[src/rtl/mult_div_pkg.sv]
// Shared definitions for the ALU multiply/divide unit: datapath width,
// divider state encoding, hi/lo result pair and sign helpers.
package mult_div_pkg;

  localparam int DATA_W = 32;

  typedef enum logic [1:0] {
    IDLE = 2'd0,
    RUN  = 2'd1,
    FIX  = 2'd2,
    DONE = 2'd3
  } div_state_e;

  // HI/LO register pair as written back by the mult/div unit.
  typedef struct packed {
    logic [DATA_W-1:0] hi;
    logic [DATA_W-1:0] lo;
  } hilo_t;

  // Two's-complement negate when neg is set, pass-through otherwise.
  function automatic logic [DATA_W-1:0] cond_neg(input logic [DATA_W-1:0] v,
                                                  input logic              neg);
    return neg ? (~v + DATA_W'(1)) : v;
  endfunction

  // Magnitude as unsigned DATA_W; the most negative value maps to itself.
  function automatic logic [DATA_W-1:0] abs_val(input logic [DATA_W-1:0] v);
    return cond_neg(v, v[DATA_W-1]);
  endfunction

endpackage

[src/rtl/divisor_seq_if.sv]
// Handshake and result bus between the control unit (master) and the
// sequential divider (slave).
interface divisor_seq_if #(
  parameter int DATA_W = mult_div_pkg::DATA_W
) ();

  logic              divOp;
  logic [DATA_W-1:0] dividend;
  logic [DATA_W-1:0] divisor;
  logic [DATA_W-1:0] div_hi;
  logic [DATA_W-1:0] div_lo;
  logic              div_busy;
  logic              div_done;
  logic              div_zero;

  modport master (
    output divOp, dividend, divisor,
    input  div_hi, div_lo, div_busy, div_done, div_zero
  );

  modport slave (
    input  divOp, dividend, divisor,
    output div_hi, div_lo, div_busy, div_done, div_zero
  );

endinterface

[src/rtl/divisor_seq.sv]
// Sequential signed divider (MIPS DIV): restoring algorithm on operand
// magnitudes, one quotient bit per clock, signs fixed up in a final cycle.
// Remainder on div_hi, quotient on div_lo.
module divisor_seq
  import mult_div_pkg::*;
#(
  parameter int DATA_W = mult_div_pkg::DATA_W,
  parameter int CNT_W  = 6
) (
  input  logic          clk,
  input  logic          reset_n,
  divisor_seq_if.slave  bus
);

  div_state_e        state_q, state_d;
  logic [DATA_W:0]   r_q, r_d;
  logic [DATA_W-1:0] q_q, q_d;
  logic [DATA_W-1:0] d_q, d_d;
  logic [CNT_W-1:0]  cnt_q, cnt_d;
  logic              neg_quo_q, neg_quo_d;
  logic              neg_rem_q, neg_rem_d;
  hilo_t             res_q, res_d;
  logic              busy_q, busy_d;
  logic              done_q, done_d;
  logic              zero_q, zero_d;

  logic [DATA_W+1:0] r_sh;
  logic [DATA_W+1:0] d_ext;
  logic [DATA_W-1:0] q_sh;

  // State and datapath registers; reset clears everything and aborts any op.
  always_ff @(posedge clk or negedge reset_n) begin
    if (!reset_n) begin
      state_q   <= IDLE;
      r_q       <= '0;
      q_q       <= '0;
      d_q       <= '0;
      cnt_q     <= '0;
      neg_quo_q <= 1'b0;
      neg_rem_q <= 1'b0;
      res_q     <= '0;
      busy_q    <= 1'b0;
      done_q    <= 1'b0;
      zero_q    <= 1'b0;
    end else begin
      state_q   <= state_d;
      r_q       <= r_d;
      q_q       <= q_d;
      d_q       <= d_d;
      cnt_q     <= cnt_d;
      neg_quo_q <= neg_quo_d;
      neg_rem_q <= neg_rem_d;
      res_q     <= res_d;
      busy_q    <= busy_d;
      done_q    <= done_d;
      zero_q    <= zero_d;
    end
  end

  // Next-state, restoring step and sign fix-up.
  always_comb begin
    state_d   = state_q;
    r_d       = r_q;
    q_d       = q_q;
    d_d       = d_q;
    cnt_d     = cnt_q;
    neg_quo_d = neg_quo_q;
    neg_rem_d = neg_rem_q;
    res_d     = res_q;
    busy_d    = busy_q;
    done_d    = 1'b0;
    zero_d    = zero_q;

    // {R,Q} shifted left by one; R is widened so the compare cannot overflow.
    r_sh  = {r_q, q_q[DATA_W-1]};
    d_ext = {2'b00, d_q};
    q_sh  = {q_q[DATA_W-2:0], 1'b0};

    case (state_q)
      IDLE: begin
        if (bus.divOp) begin
          neg_quo_d = bus.dividend[DATA_W-1] ^ bus.divisor[DATA_W-1];
          neg_rem_d = bus.dividend[DATA_W-1];
          r_d       = '0;
          q_d       = abs_val(bus.dividend);
          d_d       = abs_val(bus.divisor);
          cnt_d     = '0;
          busy_d    = 1'b1;
          if (bus.divisor == '0) begin
            zero_d  = 1'b1;
            state_d = DONE;
          end else begin
            zero_d  = 1'b0;
            state_d = RUN;
          end
        end
      end
      RUN: begin
        if (r_sh >= d_ext) begin
          r_d = (DATA_W+1)'(r_sh - d_ext);
          q_d = q_sh | DATA_W'(1);
        end else begin
          r_d = (DATA_W+1)'(r_sh);
          q_d = q_sh;
        end
        cnt_d = cnt_q + CNT_W'(1);
        if (cnt_q == CNT_W'(DATA_W - 1)) begin
          state_d = FIX;
        end
      end
      FIX: begin
        res_d.lo = cond_neg(q_q, neg_quo_q);
        res_d.hi = cond_neg(r_q[DATA_W-1:0], neg_rem_q);
        done_d   = 1'b1;
        busy_d   = 1'b0;
        state_d  = IDLE;
      end
      DONE: begin
        // Divide-by-zero: signal completion, leave hi/lo untouched.
        done_d  = 1'b1;
        busy_d  = 1'b0;
        state_d = IDLE;
      end
      default: state_d = IDLE;
    endcase
  end

  assign bus.div_hi   = res_q.hi;
  assign bus.div_lo   = res_q.lo;
  assign bus.div_busy = busy_q;
  assign bus.div_done = done_q;
  assign bus.div_zero = zero_q;

endmodule

[src/flat_wrapper.sv]
// flat-port wrapper written by rule: the top's interface ports become plain ports
module divisor_seq_flat import mult_div_pkg::*;
#(
  parameter int DATA_W = mult_div_pkg::DATA_W,
  parameter int CNT_W  = 6
)
  (clk, reset_n, bus_divOp, bus_dividend, bus_divisor, bus_div_hi, bus_div_lo, bus_div_busy, bus_div_done, bus_div_zero);
  divisor_seq_if #(.DATA_W(DATA_W)) bus_i ();
  input  logic clk;
  input  logic reset_n;
  input wire logic [$bits(bus_i.divOp)-1:0] bus_divOp;
  input wire logic [$bits(bus_i.dividend)-1:0] bus_dividend;
  input wire logic [$bits(bus_i.divisor)-1:0] bus_divisor;
  output wire logic [$bits(bus_i.div_hi)-1:0] bus_div_hi;
  output wire logic [$bits(bus_i.div_lo)-1:0] bus_div_lo;
  output wire logic [$bits(bus_i.div_busy)-1:0] bus_div_busy;
  output wire logic [$bits(bus_i.div_done)-1:0] bus_div_done;
  output wire logic [$bits(bus_i.div_zero)-1:0] bus_div_zero;
  assign bus_i.divOp = bus_divOp;
  assign bus_i.dividend = bus_dividend;
  assign bus_i.divisor = bus_divisor;
  assign bus_div_hi = bus_i.div_hi;
  assign bus_div_lo = bus_i.div_lo;
  assign bus_div_busy = bus_i.div_busy;
  assign bus_div_done = bus_i.div_done;
  assign bus_div_zero = bus_i.div_zero;
  divisor_seq #(.DATA_W(DATA_W), .CNT_W(CNT_W)) u_core (.clk(clk), .reset_n(reset_n), .bus(bus_i));
endmodule
[config.mk]
export PLATFORM = asap7
export DESIGN_NAME = divisor_seq_flat
export DESIGN_NICKNAME = d
export VERILOG_FILES = /design/src/rtl/mult_div_pkg.sv /design/src/rtl/divisor_seq_if.sv /design/src/rtl/divisor_seq.sv /design/src/flat_wrapper.sv
export SDC_FILE = /design/constraint.sdc
export NUM_CORES = 1
export LEC_CHECK = 0
export BUFFER_PORTS_ARGS = -buffer_cell BUFx2_ASAP7_75t_R
export CELL_PAD_IN_SITES_DETAIL_PLACEMENT = 0
export CELL_PAD_IN_SITES_GLOBAL_PLACEMENT = 2
export CORE_MARGIN = 1
export CORE_UTILIZATION = 41
export CORNER = BC
export DETAILED_ROUTE_END_ITERATION = 8
export GPL_ROUTABILITY_DRIVEN = 0
export GPL_TIMING_DRIVEN = 0
export PLACE_DENSITY = 0.85
export SYNTH_ARGS = -nofsm -noshare
export SYNTH_HDL_FRONTEND = slang
export SYNTH_SLANG_ARGS = --single-unit
[constraint.sdc]
# times in ps, capacitances in fF
create_clock -name clk -period 414 [get_ports clk]
set_clock_uncertainty 20 [all_clocks]
set_input_delay 20.7 -clock clk [delete_from_list [all_inputs] [get_ports clk]]
set_output_delay 20.7 -clock clk [all_outputs]
set_load 0.5 [all_outputs]
==> impl_metrics.py, run 1 <==
metrics = {
    "layout": {
        "final_layout_size_suffix_gt1_share_pct": 47.23,
        "fillers": 2520,
        "syn2layout_area_growth_pct": 23.68,
        "multi_input_comb_area_um2": 112.9,
        "final-seq-area_um2": 65.96,
        "fin_util_pct": 51.56,
        "fin_nets": 2043,
        "n_antenna_cell": 0,
        "instances_no_fill": 2144,
    },
    "route": {
        "ant_nets": 0,
        "drt-initial-drc-count": 388,
        "wl_per_cell_um": 2.306,
        "drc": 0,
        "via_per_inst": 7.255,
        "num_vias": 15560,
        "dr.pass1.iters": 4,
        "finalWirelength_mm": 4.943,
    },
    "setup_path": {
        "crit_path_end_kind": "register",
        "criticalPathCategory": "register to register",
        "required_ps": 438,
        "cp_data_arrival_time_ps": 415,
        "path_max_fanout": 10,
        "crit_path_start_kind": "register",
        "ff2ff_setup_slack_ps": 23,
    },
    "die": {
        "fp.dieW_um": 23.64,
        "ios": 134,
        "initial_core_util_pct": 41.69,
        "rows": 79,
        "die-area_um2": 559.0,
        "die-height_um": 23.64,
        "coreArea_um2": 460.7,
    },
    "timing": {
        "rsz0062_at_grt": "false",
        "period_share_pct": 94.53,
        "fmax_mhz": 2555,
        "maxSlewViolCount": 0,
        "worst_slew_pin_slew_ps": 245.1,
        "hold_viol": 0,
        "setup_viol": 0,
        "fin_crit_ps": 391.4,
        "setup_ws_ps": 22.65,
        "tns_ps": 0,
        "relSlewSlack_pct": 23.42,
    },
    "synthesis": {
        "ys_warn_count": 1,
        "yosysMostFrequentCell": "DFFASRHQNx1",
        "synth.top_cell.area_share_pct": 34.34,
        "synth_cell_types": 42,
        "synthTopCellsByArea": "DFFASRHQNx1 (34%), XNOR2x2 (9.4%), AO21x1 (6.3%), OA21x2 (5.5%), AND2x2 (5.3%)",
        "syn_area_per_cell_um2": 0.1345,
        "syn_inst": 1428,
        "ys_top_cells_by_count": "DFFASRHQNx1 (174), AO21x1 (139), INVx1 (137), AND2x2 (116), XNOR2x2 (112)",
        "yosysSeqAreaShare_pct": 34.34,
        "async_flop_share_pct": 100.0,
        "ys.flop_type": "DFFASRHQNx1",
        "synth_top_cell_by_area": "DFFASRHQNx1",
        "yosys_register_bits": 174,
        "synth_area_um2": 192.1,
    },
    "clock_network": {
        "cts_buffer_depth": 2,
        "cts_resized": 0,
        "cts_buffers": 17,
        "cts_root_buf": "BUFx8",
        "h-tree-depth": 4,
        "cts.clk_slew.worst_paths_ps": 11,
        "clk_latency_ps": 63,
        "cts_sinks": 174,
        "cts_setup_buffers": 0,
        "cts_tree": "done",
        "hold_buffers": 219,
    },
    "power_and_ir_drop": {
        "power.switching_mw": 2.124,
        "internal_power_mw": 3.318,
        "clkPwrFrac_pct": 12.8,
        "power.static_leakage_nw": 140.4,
        "powerDensity_mw_per_mm2": 22910,
        "vdd_drop_max_v": 0.005660,
        "p_sw_share_pct": 39.03,
        "p_comb_share_pct": 63.9,
        "seqPwrFrac_pct": 23.3,
    },
    "grt": {
        "grt_max_degree": 69,
        "grt_pass1_wl_mm": 7.573,
        "use_m3_pct": 19.39,
        "use_m4_pct": 2.288,
        "grt_pass1_vias": 13700,
        "busiest_layer": "M2",
        "grt-ovfl-total": 0,
        "grt_use_m2_pct": 28.86,
        "grtUsageTotal_pct": 10.67,
    },
    "placement": {
        "dpl.hpwl_mm": 3.876,
        "dp_worst_setup_slack_ps": 30.91,
        "place_inst": 1895,
        "portBuffers": 133,
    },
    "job": {
        "cap_violations": 0,
    },
    "worst_hold_path": {
        "hp-class": "primary input to register",
    },
    "outcome": {
        "outcome": "finished, final reports clean",
    },
}
## placed cells by master, fill, tap and decap left out, drive strengths merged, types with 19 or more instances in the layout
cell type,instances
OAI21,62
OA21,103
XNOR2,114
AOI21,19
AO32,40
BUF,471
DFFASRHQN,174
AND3,73
AO221,33
OR2,35
AO21,139
XOR2,39
TIEHI,174
OR3,68
INV,148
NAND2,47
AND2,116
## final timing paths
check / startpoint / cells past startpoint / endpoint
min in group asynchronous: reset_n / 7 / u_core.r_q[19]$_DFFE_PN0P_
setup / recovery: u_core.r_q[0]$_DFFE_PN0P_ / 10 / u_core.r_q[12]$_DFFE_PN0P_
hold reg to reg: u_core.cnt_q[3]$_DFFE_PN0P_ / 1 / u_core.cnt_q[3]$_DFFE_PN0P_
max in group asynchronous: reset_n / 7 / u_core.q_q[31]$_DFFE_PN0P_
hold / removal: bus_dividend[31] / 4 / u_core.neg_rem_q$_DFFE_PN0P_
setup reg to reg: u_core.r_q[0]$_DFFE_PN0P_ / 10 / u_core.r_q[12]$_DFFE_PN0P_
## worst max-delay path: stages, from the launching register on
cell and delay (ps):
DFFASRHQNx1 68, FAx1 39, MAJx2 24, OA211x2 21
OA211x2 23, AO211x2 30, AND5x1 43, NOR2x2 24
BUFx2 39, OAI21x1 16, AO32x1 19
## power groups by stage
stage	combinational, mW	sequential, mW	clock (mW)
finish	3.47	1.27	0.697
global route	3.62	1.29	0.723
CTS	3.47	1.27	0.704
detailed placement	3.38	1.28	0
global placement	3.36	1.28	0
floorplan	2.97	1.21	0
## logic make-up (layout without fill, tap and decap cells)
| family | count (synthesis) | in the layout | share of synthesized area, % |
|---|---|---|---|
| xor+xnor | 153 | 153 | 12.80 |
| simple gates | 404 | 404 | 19.23 |
| compound gates | 445 | 445 | 25.55 |
| buf+inv | 234 | 619 | 6.862 |
| other cells | 1 | 174 | 0.02277 |
| fa+ha+maj | 17 | 17 | 1.199 |
| flops | 174 | 174 | 34.34 |
## registers in the layout, summed over array words and instances (netlist names), 2 cells and up
register,count
u_core.q_q,32
u_core.bus.div_lo,32
u_core.state_q,2
u_core.d_q,32
u_core.r_q,33
u_core.cnt_q,6
u_core.bus.div_hi,32
## stage by stage
stage / instance area (µm²) / hold slack (ps) / power (mW)
after floorplan: 199.6 / -16.20 / 4.179
after global placement: 213.9 / 20.42 / 4.640
after detailed placement: 214.9 / 19.29 / 4.660
after CTS: 237.6 / 0.8961 / 5.436
after global routing: 237.6 / 4.135 / 5.627
final: 237.6 / 3.802 / 5.442
## per-layer routing
layer,wire [µm],up-vias
M1,-,5882
M2,2206,8749
M3,2208,858
M4,438,66
M5,89,0
M6,0,0
M7,0,-
## area by class of cell
class	count	share of cell area, %
tie	174	3.204
multi-input combinational	1019	47.52
timing repair buffer	355	11.22
clock buffer	19	2.381
tap	158	1.939
inverter	137	2.522
clock inverter	11	0.4235
buffer	97	3.026
sequential	174	27.76
Note: power is estimated with default switching activity, not from simulation.
==> run 2: changes to the inputs <==
BUFFER_PORTS_ARGS = unset   (was -buffer_cell BUFx2_ASAP7_75t_R)
CORE_UTILIZATION = 43   (was 41)
DONT_BUFFER_PORTS = 1   (was unset)
PLACE_DENSITY = 0.84   (was 0.85)
==> run 2 against run 1 <==
Effect of this change: design area fell by 1.9%; final cell count fell by 2.1%; sequential cell count did not move; combinational power rose by 4%; sequential share of layout area rose by 0.55 points; clock power fell by 20%; fmax fell by 2.5%; largest cell class unchanged; total power barely moved; die area fell by 4.3%; routed wire length rose by 3.4%; register-to-register slack got worse by 10 ps; critical endpoint is now u_core.q_q[0]$_DFFE_PN0P_; first-iteration DRC count fell by 3.9%.
==> impl_metrics.py, run 2 (synthesis results as in run 1) <==
metrics = {
    "clock_network": {
        "clk_latency_ps": 68,
        "cts.clk_slew.worst_paths_ps": 19,
        "h-tree-depth": 4,
        "cts_setup_buffers": 0,
        "cts_root_buf": "BUFx4",
        "cts_sinks": 174,
        "cts_buffers": 17,
        "cts_buffer_depth": 2,
        "cts_tree": "done",
    },
    "power_and_ir_drop": {
        "vdd_drop_max_v": 0.006464,
        "power_mw": 5.443,
        "powerDensity_mw_per_mm2": 23360,
        "power.static_leakage_nw": 135.1,
    },
    "grt": {
        "grt-ovfl-total": 0,
        "grt_max_degree": 135,
        "grtUsageTotal_pct": 11.46,
        "grt_pass1_vias": 13750,
        "grt_pass1_wl_mm": 7.645,
    },
    "placement": {
        "placed_area_um2": 204.1,
        "dp_worst_setup_slack_ps": 31.84,
        "dpl.hpwl_mm": 3.847,
        "portBuffers": 0,
    },
    "timing": {
        "maxSlewViolCount": 0,
        "rsz0062_at_grt": "false",
        "relSlewSlack_pct": 10.28,
        "tns_ps": 0,
        "period_share_pct": 96.95,
        "setup_viol": 0,
        "fin_crit_ps": 401.4,
        "worst_slew_pin_slew_ps": 287.1,
        "setup_ws_ps": 12.63,
        "hold_viol": 0,
        "fmax_mhz": 2491,
    },
    "route": {
        "drc": 0,
        "wl_m4_um": 531,
        "ant_nets": 0,
        "via_per_inst": 7.430,
        "drt-initial-drc-count": 373,
        "finalWirelength_mm": 5.109,
        "wl_m3_mm": 2.309,
        "wl_m2_mm": 2.168,
        "num_vias": 15590,
        "wl_per_cell_um": 2.435,
        "topRoutingLayerUsed": "M5",
        "dr.pass1.iters": 4,
    },
    "setup_path": {
        "ff2ff_setup_slack_ps": 13,
        "r2r-start": "u_core.d_q[0]$_DFFE_PN0P_",
        "rr_endpoint": "u_core.q_q[0]$_DFFE_PN0P_",
        "ff2ff_path_depth": 14,
        "path_max_fanout": 10,
        "crit_path_start_kind": "register",
        "required_ps": 445,
        "cp_data_arrival_time_ps": 433,
        "criticalPathCategory": "register to register",
        "crit_path_end_kind": "register",
    },
    "layout": {
        "final_cell_mix": "BUFx2 (400), DFFASRHQNx1 (174), TIEHIx1 (174)",
        "fin_util_pct": 53.21,
        "largest_reg_flops": 33,
        "fin_nets": 1999,
        "syn2layout_area_growth_pct": 21.29,
        "top_register": "u_core.r_q",
        "design_area_um2": 233.0,
        "layout_commonest_cell": "BUFx2",
        "n_antenna_cell": 0,
        "final_layout_size_suffix_gt1_share_pct": 46.09,
    },
    "worst_hold_path": {
        "min_delay_worst_endpoint": "u_core.q_q[26]$_DFFE_PN0P_",
        "hp-class": "primary input to register",
        "hp-start": "bus_dividend[26]",
        "hold_path_depth": 7,
    },
    "die": {
        "coreArea_um2": 437.8,
        "initial_core_util_pct": 43.87,
        "die-area_um2": 535.2,
        "fp.dieW_um": 23.14,
        "ios": 134,
        "rows": 77,
        "die-height_um": 23.14,
    },
    "outcome": {
        "outcome": "finished, final reports clean",
    },
    "job": {
        "cap_violations": 0,
    },
}
run 2: power breakdown:
part	switching (mW)	total (mW)	internal, mW
registers	0.296	1.27	0.977
clock network	0.271	0.557	0.286
logic	1.58	3.61	2.03
total	2.15	5.44	3.29
run 2: worst max path at each step:
stage | startpoint | end | slack, ps | cells past startpoint
6_report | u_core.d_q[0]$_DFFE_PN0P_ | u_core.q_q[0]$_DFFE_PN0P_ | 13 | 14
5_1_grt | u_core.d_q[0]$_DFFE_PN0P_ | u_core.q_q[0]$_DFFE_PN0P_ | 4 | 14
4_1_cts | u_core.d_q[0]$_DFFE_PN0P_ | u_core.q_q[0]$_DFFE_PN0P_ | 13 | 14
3_5_place_dp | u_core.r_q[0]$_DFFE_PN0P_ | u_core.r_q[21]$_DFFE_PN0P_ | 32 | 10
3_3_place_gp | u_core.r_q[0]$_DFFE_PN0P_ | u_core.r_q[21]$_DFFE_PN0P_ | 33 | 10
2_1_floorplan | u_core.r_q[0]$_DFFE_PN0P_ | u_core.bus.div_hi[31]$_DFFE_PN0P_ | 68 | 9
run 2: metrics by stage:
stage          hold WS [ps]  cells
6_report              3.457   2098
5_1_grt              0.7313   2098
4_1_cts             0.01023   2098
3_5_place_dp         -8.258   1755
3_3_place_gp         -7.825   1755
2_1_floorplan        -16.20   1601
run 2: cell type report:
type	instances	area [µm²]
Timing Repair Buffer	311	22.88
Inverter	137	5.992
Tie cell	174	7.611
Fill cell	2414	204.9
Sequential cell	174	65.96
Buffer	97	7.203
Clock inverter	12	2.041
Multi-Input combinational cell	1019	112.9
Clock buffer	20	3.907
Tap cell	154	4.491
run 2: per-layer routing:
metal  GRT usage [%]  vias up
M7                 0        -
M6                 0        0
M5             2.091        0
M4             3.198       95
M3             21.43      924
M2             29.55     8774
M1                 -     5796
run 2: critical path: stages, from the launching register on:
cell	delay, ps
DFFASRHQNx1	53
INVx1	12
AND2x2	17
FAx1	23
MAJx2	24
OA211x2	21
OA211x2	23
AO211x2	31
AND5x1	44
BUFx3	26
OA21x2	29
AO221x1	18
BUFx2	13
BUFx2	12
BUFx2	12
run 2: what timing repair did:
action / in CTS / in global routing
endpoints found under the setup margin: 0 / 1
hold buffers: 311 / 0
endpoints found under the hold margin: 273 / 0
==> run 3: changes to the inputs <==
clock period = 420 ps   (was 414 ps; I/O delays follow)
==> run 3 against run 2 <==
Effect of this change: setup slack better by 0.26 ps; first-iteration DRC count up 4.0%; clock power down 1%; via count down 0.26%; critical path type unchanged.
==> impl_metrics.py, run 3 (synthesis results as in run 1) <==
metrics = {
    "grt": {
        "grtUsageTotal_pct": 11.45,
        "grt_max_degree": 136,
        "grt_pass1_wl_mm": 7.633,
        "grt-ovfl-total": 0,
        "grt_pass1_vias": 13730,
    },
    "timing": {
        "fmax_mhz": 2456,
        "hold_viol": 0,
        "setup_ws_ps": 12.90,
        "fin_crit_ps": 407.1,
        "setup_viol": 0,
        "maxSlewViolCount": 0,
        "period_share_pct": 96.93,
        "tns_ps": 0,
        "worst_slew_pin_slew_ps": 292.3,
        "fin_hold_ws_ps": 4.383,
        "relSlewSlack_pct": 8.642,
        "rsz0062_at_grt": "false",
    },
    "setup_path": {
        "crit_path_end_kind": "register",
        "crit_chain": "INVx1 > AND2x2 > FAx1 > MAJx2 > OA211x2 > OA211x2 > AO211x2 > AND5x1 > BUFx2 > OA21x2 > AO221x1 > BUFx2 > BUFx2 > BUFx2",
        "crit_path_start_kind": "register",
        "path_max_fanout": 10,
        "critical_path_buf_inv_count": 5,
        "criticalPathCategory": "register to register",
        "required_ps": 451,
        "cp_common_cell": "BUFx2",
        "cp_slowest_stage_delay_ps": 53,
        "critPathTopFamily": "compound AO/OA/AOI/OAI gates",
        "crit_slowest_cell": "DFFASRHQNx1",
        "cp_data_arrival_time_ps": 438,
    },
    "die": {
        "rows": 77,
        "coreArea_um2": 437.8,
        "die-height_um": 23.14,
        "die-area_um2": 535.2,
        "initial_core_util_pct": 43.87,
        "ios": 134,
        "fp.dieW_um": 23.14,
    },
    "layout": {
        "final_layout_size_suffix_gt1_share_pct": 45.95,
        "fin_util_pct": 53.12,
        "final_cell_mix": "BUFx2 (396), DFFASRHQNx1 (174), TIEHIx1 (174)",
        "fillers": 2413,
        "top_register": "u_core.r_q",
        "largest_reg_flops": 33,
        "syn2layout_area_growth_pct": 21.09,
        "design_area_um2": 232.6,
        "instances_no_fill": 2093,
        "layout_commonest_cell": "BUFx2",
        "fin_nets": 1994,
        "n_antenna_cell": 0,
    },
    "clock_network": {
        "h-tree-depth": 4,
        "cts_root_buf": "BUFx4",
        "cts_sinks": 174,
        "cts_buffer_depth": 2,
        "cts_tree": "done",
        "clk_latency_ps": 67,
        "cts_buffers": 17,
        "cts.clk_slew.worst_paths_ps": 20,
        "cts_setup_buffers": 0,
    },
    "route": {
        "wl_m3_mm": 2.311,
        "ant_nets": 0,
        "drc": 0,
        "num_vias": 15550,
        "wl_m4_um": 532,
        "via_per_inst": 7.429,
        "wl_per_cell_um": 2.440,
        "dr.pass1.iters": 4,
        "finalWirelength_mm": 5.106,
        "drt-initial-drc-count": 388,
        "wl_m2_mm": 2.169,
    },
    "placement": {
        "place_inst": 1755,
        "dp_worst_setup_slack_ps": 37.84,
        "placed_area_um2": 204.1,
        "dpl.hpwl_mm": 3.847,
        "portBuffers": 0,
    },
    "outcome": {
        "outcome": "finished, final reports clean",
    },
    "worst_hold_path": {
        "hp-class": "primary input to register",
    },
    "power_and_ir_drop": {
        "power_mw": 5.364,
        "vdd_drop_max_v": 0.006380,
        "power.static_leakage_nw": 134.9,
        "powerDensity_mw_per_mm2": 23060,
    },
    "job": {
        "cap_violations": 0,
    },
}
[run 3: worst paths after layout]
path                                             start                          end  slack (ps)  cells past startpoint
min in group asynchronous                      reset_n   u_core.d_q[17]$_DFFE_PN0P_          12                      6
max                          u_core.d_q[0]$_DFFE_PN0P_    u_core.q_q[0]$_DFFE_PN0P_          13                     14
min                                   bus_dividend[26]   u_core.q_q[26]$_DFFE_PN0P_           4                      7
min reg2reg                u_core.cnt_q[3]$_DFFE_PN0P_  u_core.cnt_q[3]$_DFFE_PN0P_          22                      1
max reg2reg                  u_core.d_q[0]$_DFFE_PN0P_    u_core.q_q[0]$_DFFE_PN0P_          13                     14
max in group asynchronous                      reset_n   u_core.q_q[30]$_DFFE_PN0P_         283                      6
[run 3: timing repair]
item,4_1_cts,5_1_grt
endpoints found under the setup margin,0,0
endpoints found under the hold margin,273,0
hold buffers,306,0
[run 3: cell type report]
type	count	area (µm²)	share of cell area, %
Multi-Input combinational cell	1019	112.9	48.54
Tap cell	154	4.491	1.931
Tie cell	174	7.611	3.272
Clock buffer	20	3.907	1.680
Sequential cell	174	65.96	28.36
Timing Repair Buffer	306	22.51	9.678
Inverter	137	5.992	2.576
Buffer	97	7.188	3.090
Clock inverter	12	2.041	0.8776
[run 3: power breakdown]
group | switching [mW] | total (mW) | internal, mW
sequential | 0.293 | 1.26 | 0.963
combinational | 1.56 | 3.56 | 2.00
clock | 0.267 | 0.549 | 0.282
[run 3: tightest hold or removal path, stage by stage]
cell	delay (ps)
BUFx2	12
XNOR2x2	16
BUFx2	11
AO221x1	15
BUFx2	12
INVx1	4
BUFx2	12
[run 3: routing by layer]
metal  GRT usage (%)  share of wire [%]  up-vias
M4             3.205                 10       89
M1                 -                  -     5786
M3             21.38                 45      909
M7                 0                  0        -
M5             2.076                1.8        0
M6                 0                  0        0
M2             29.54                 42     8764
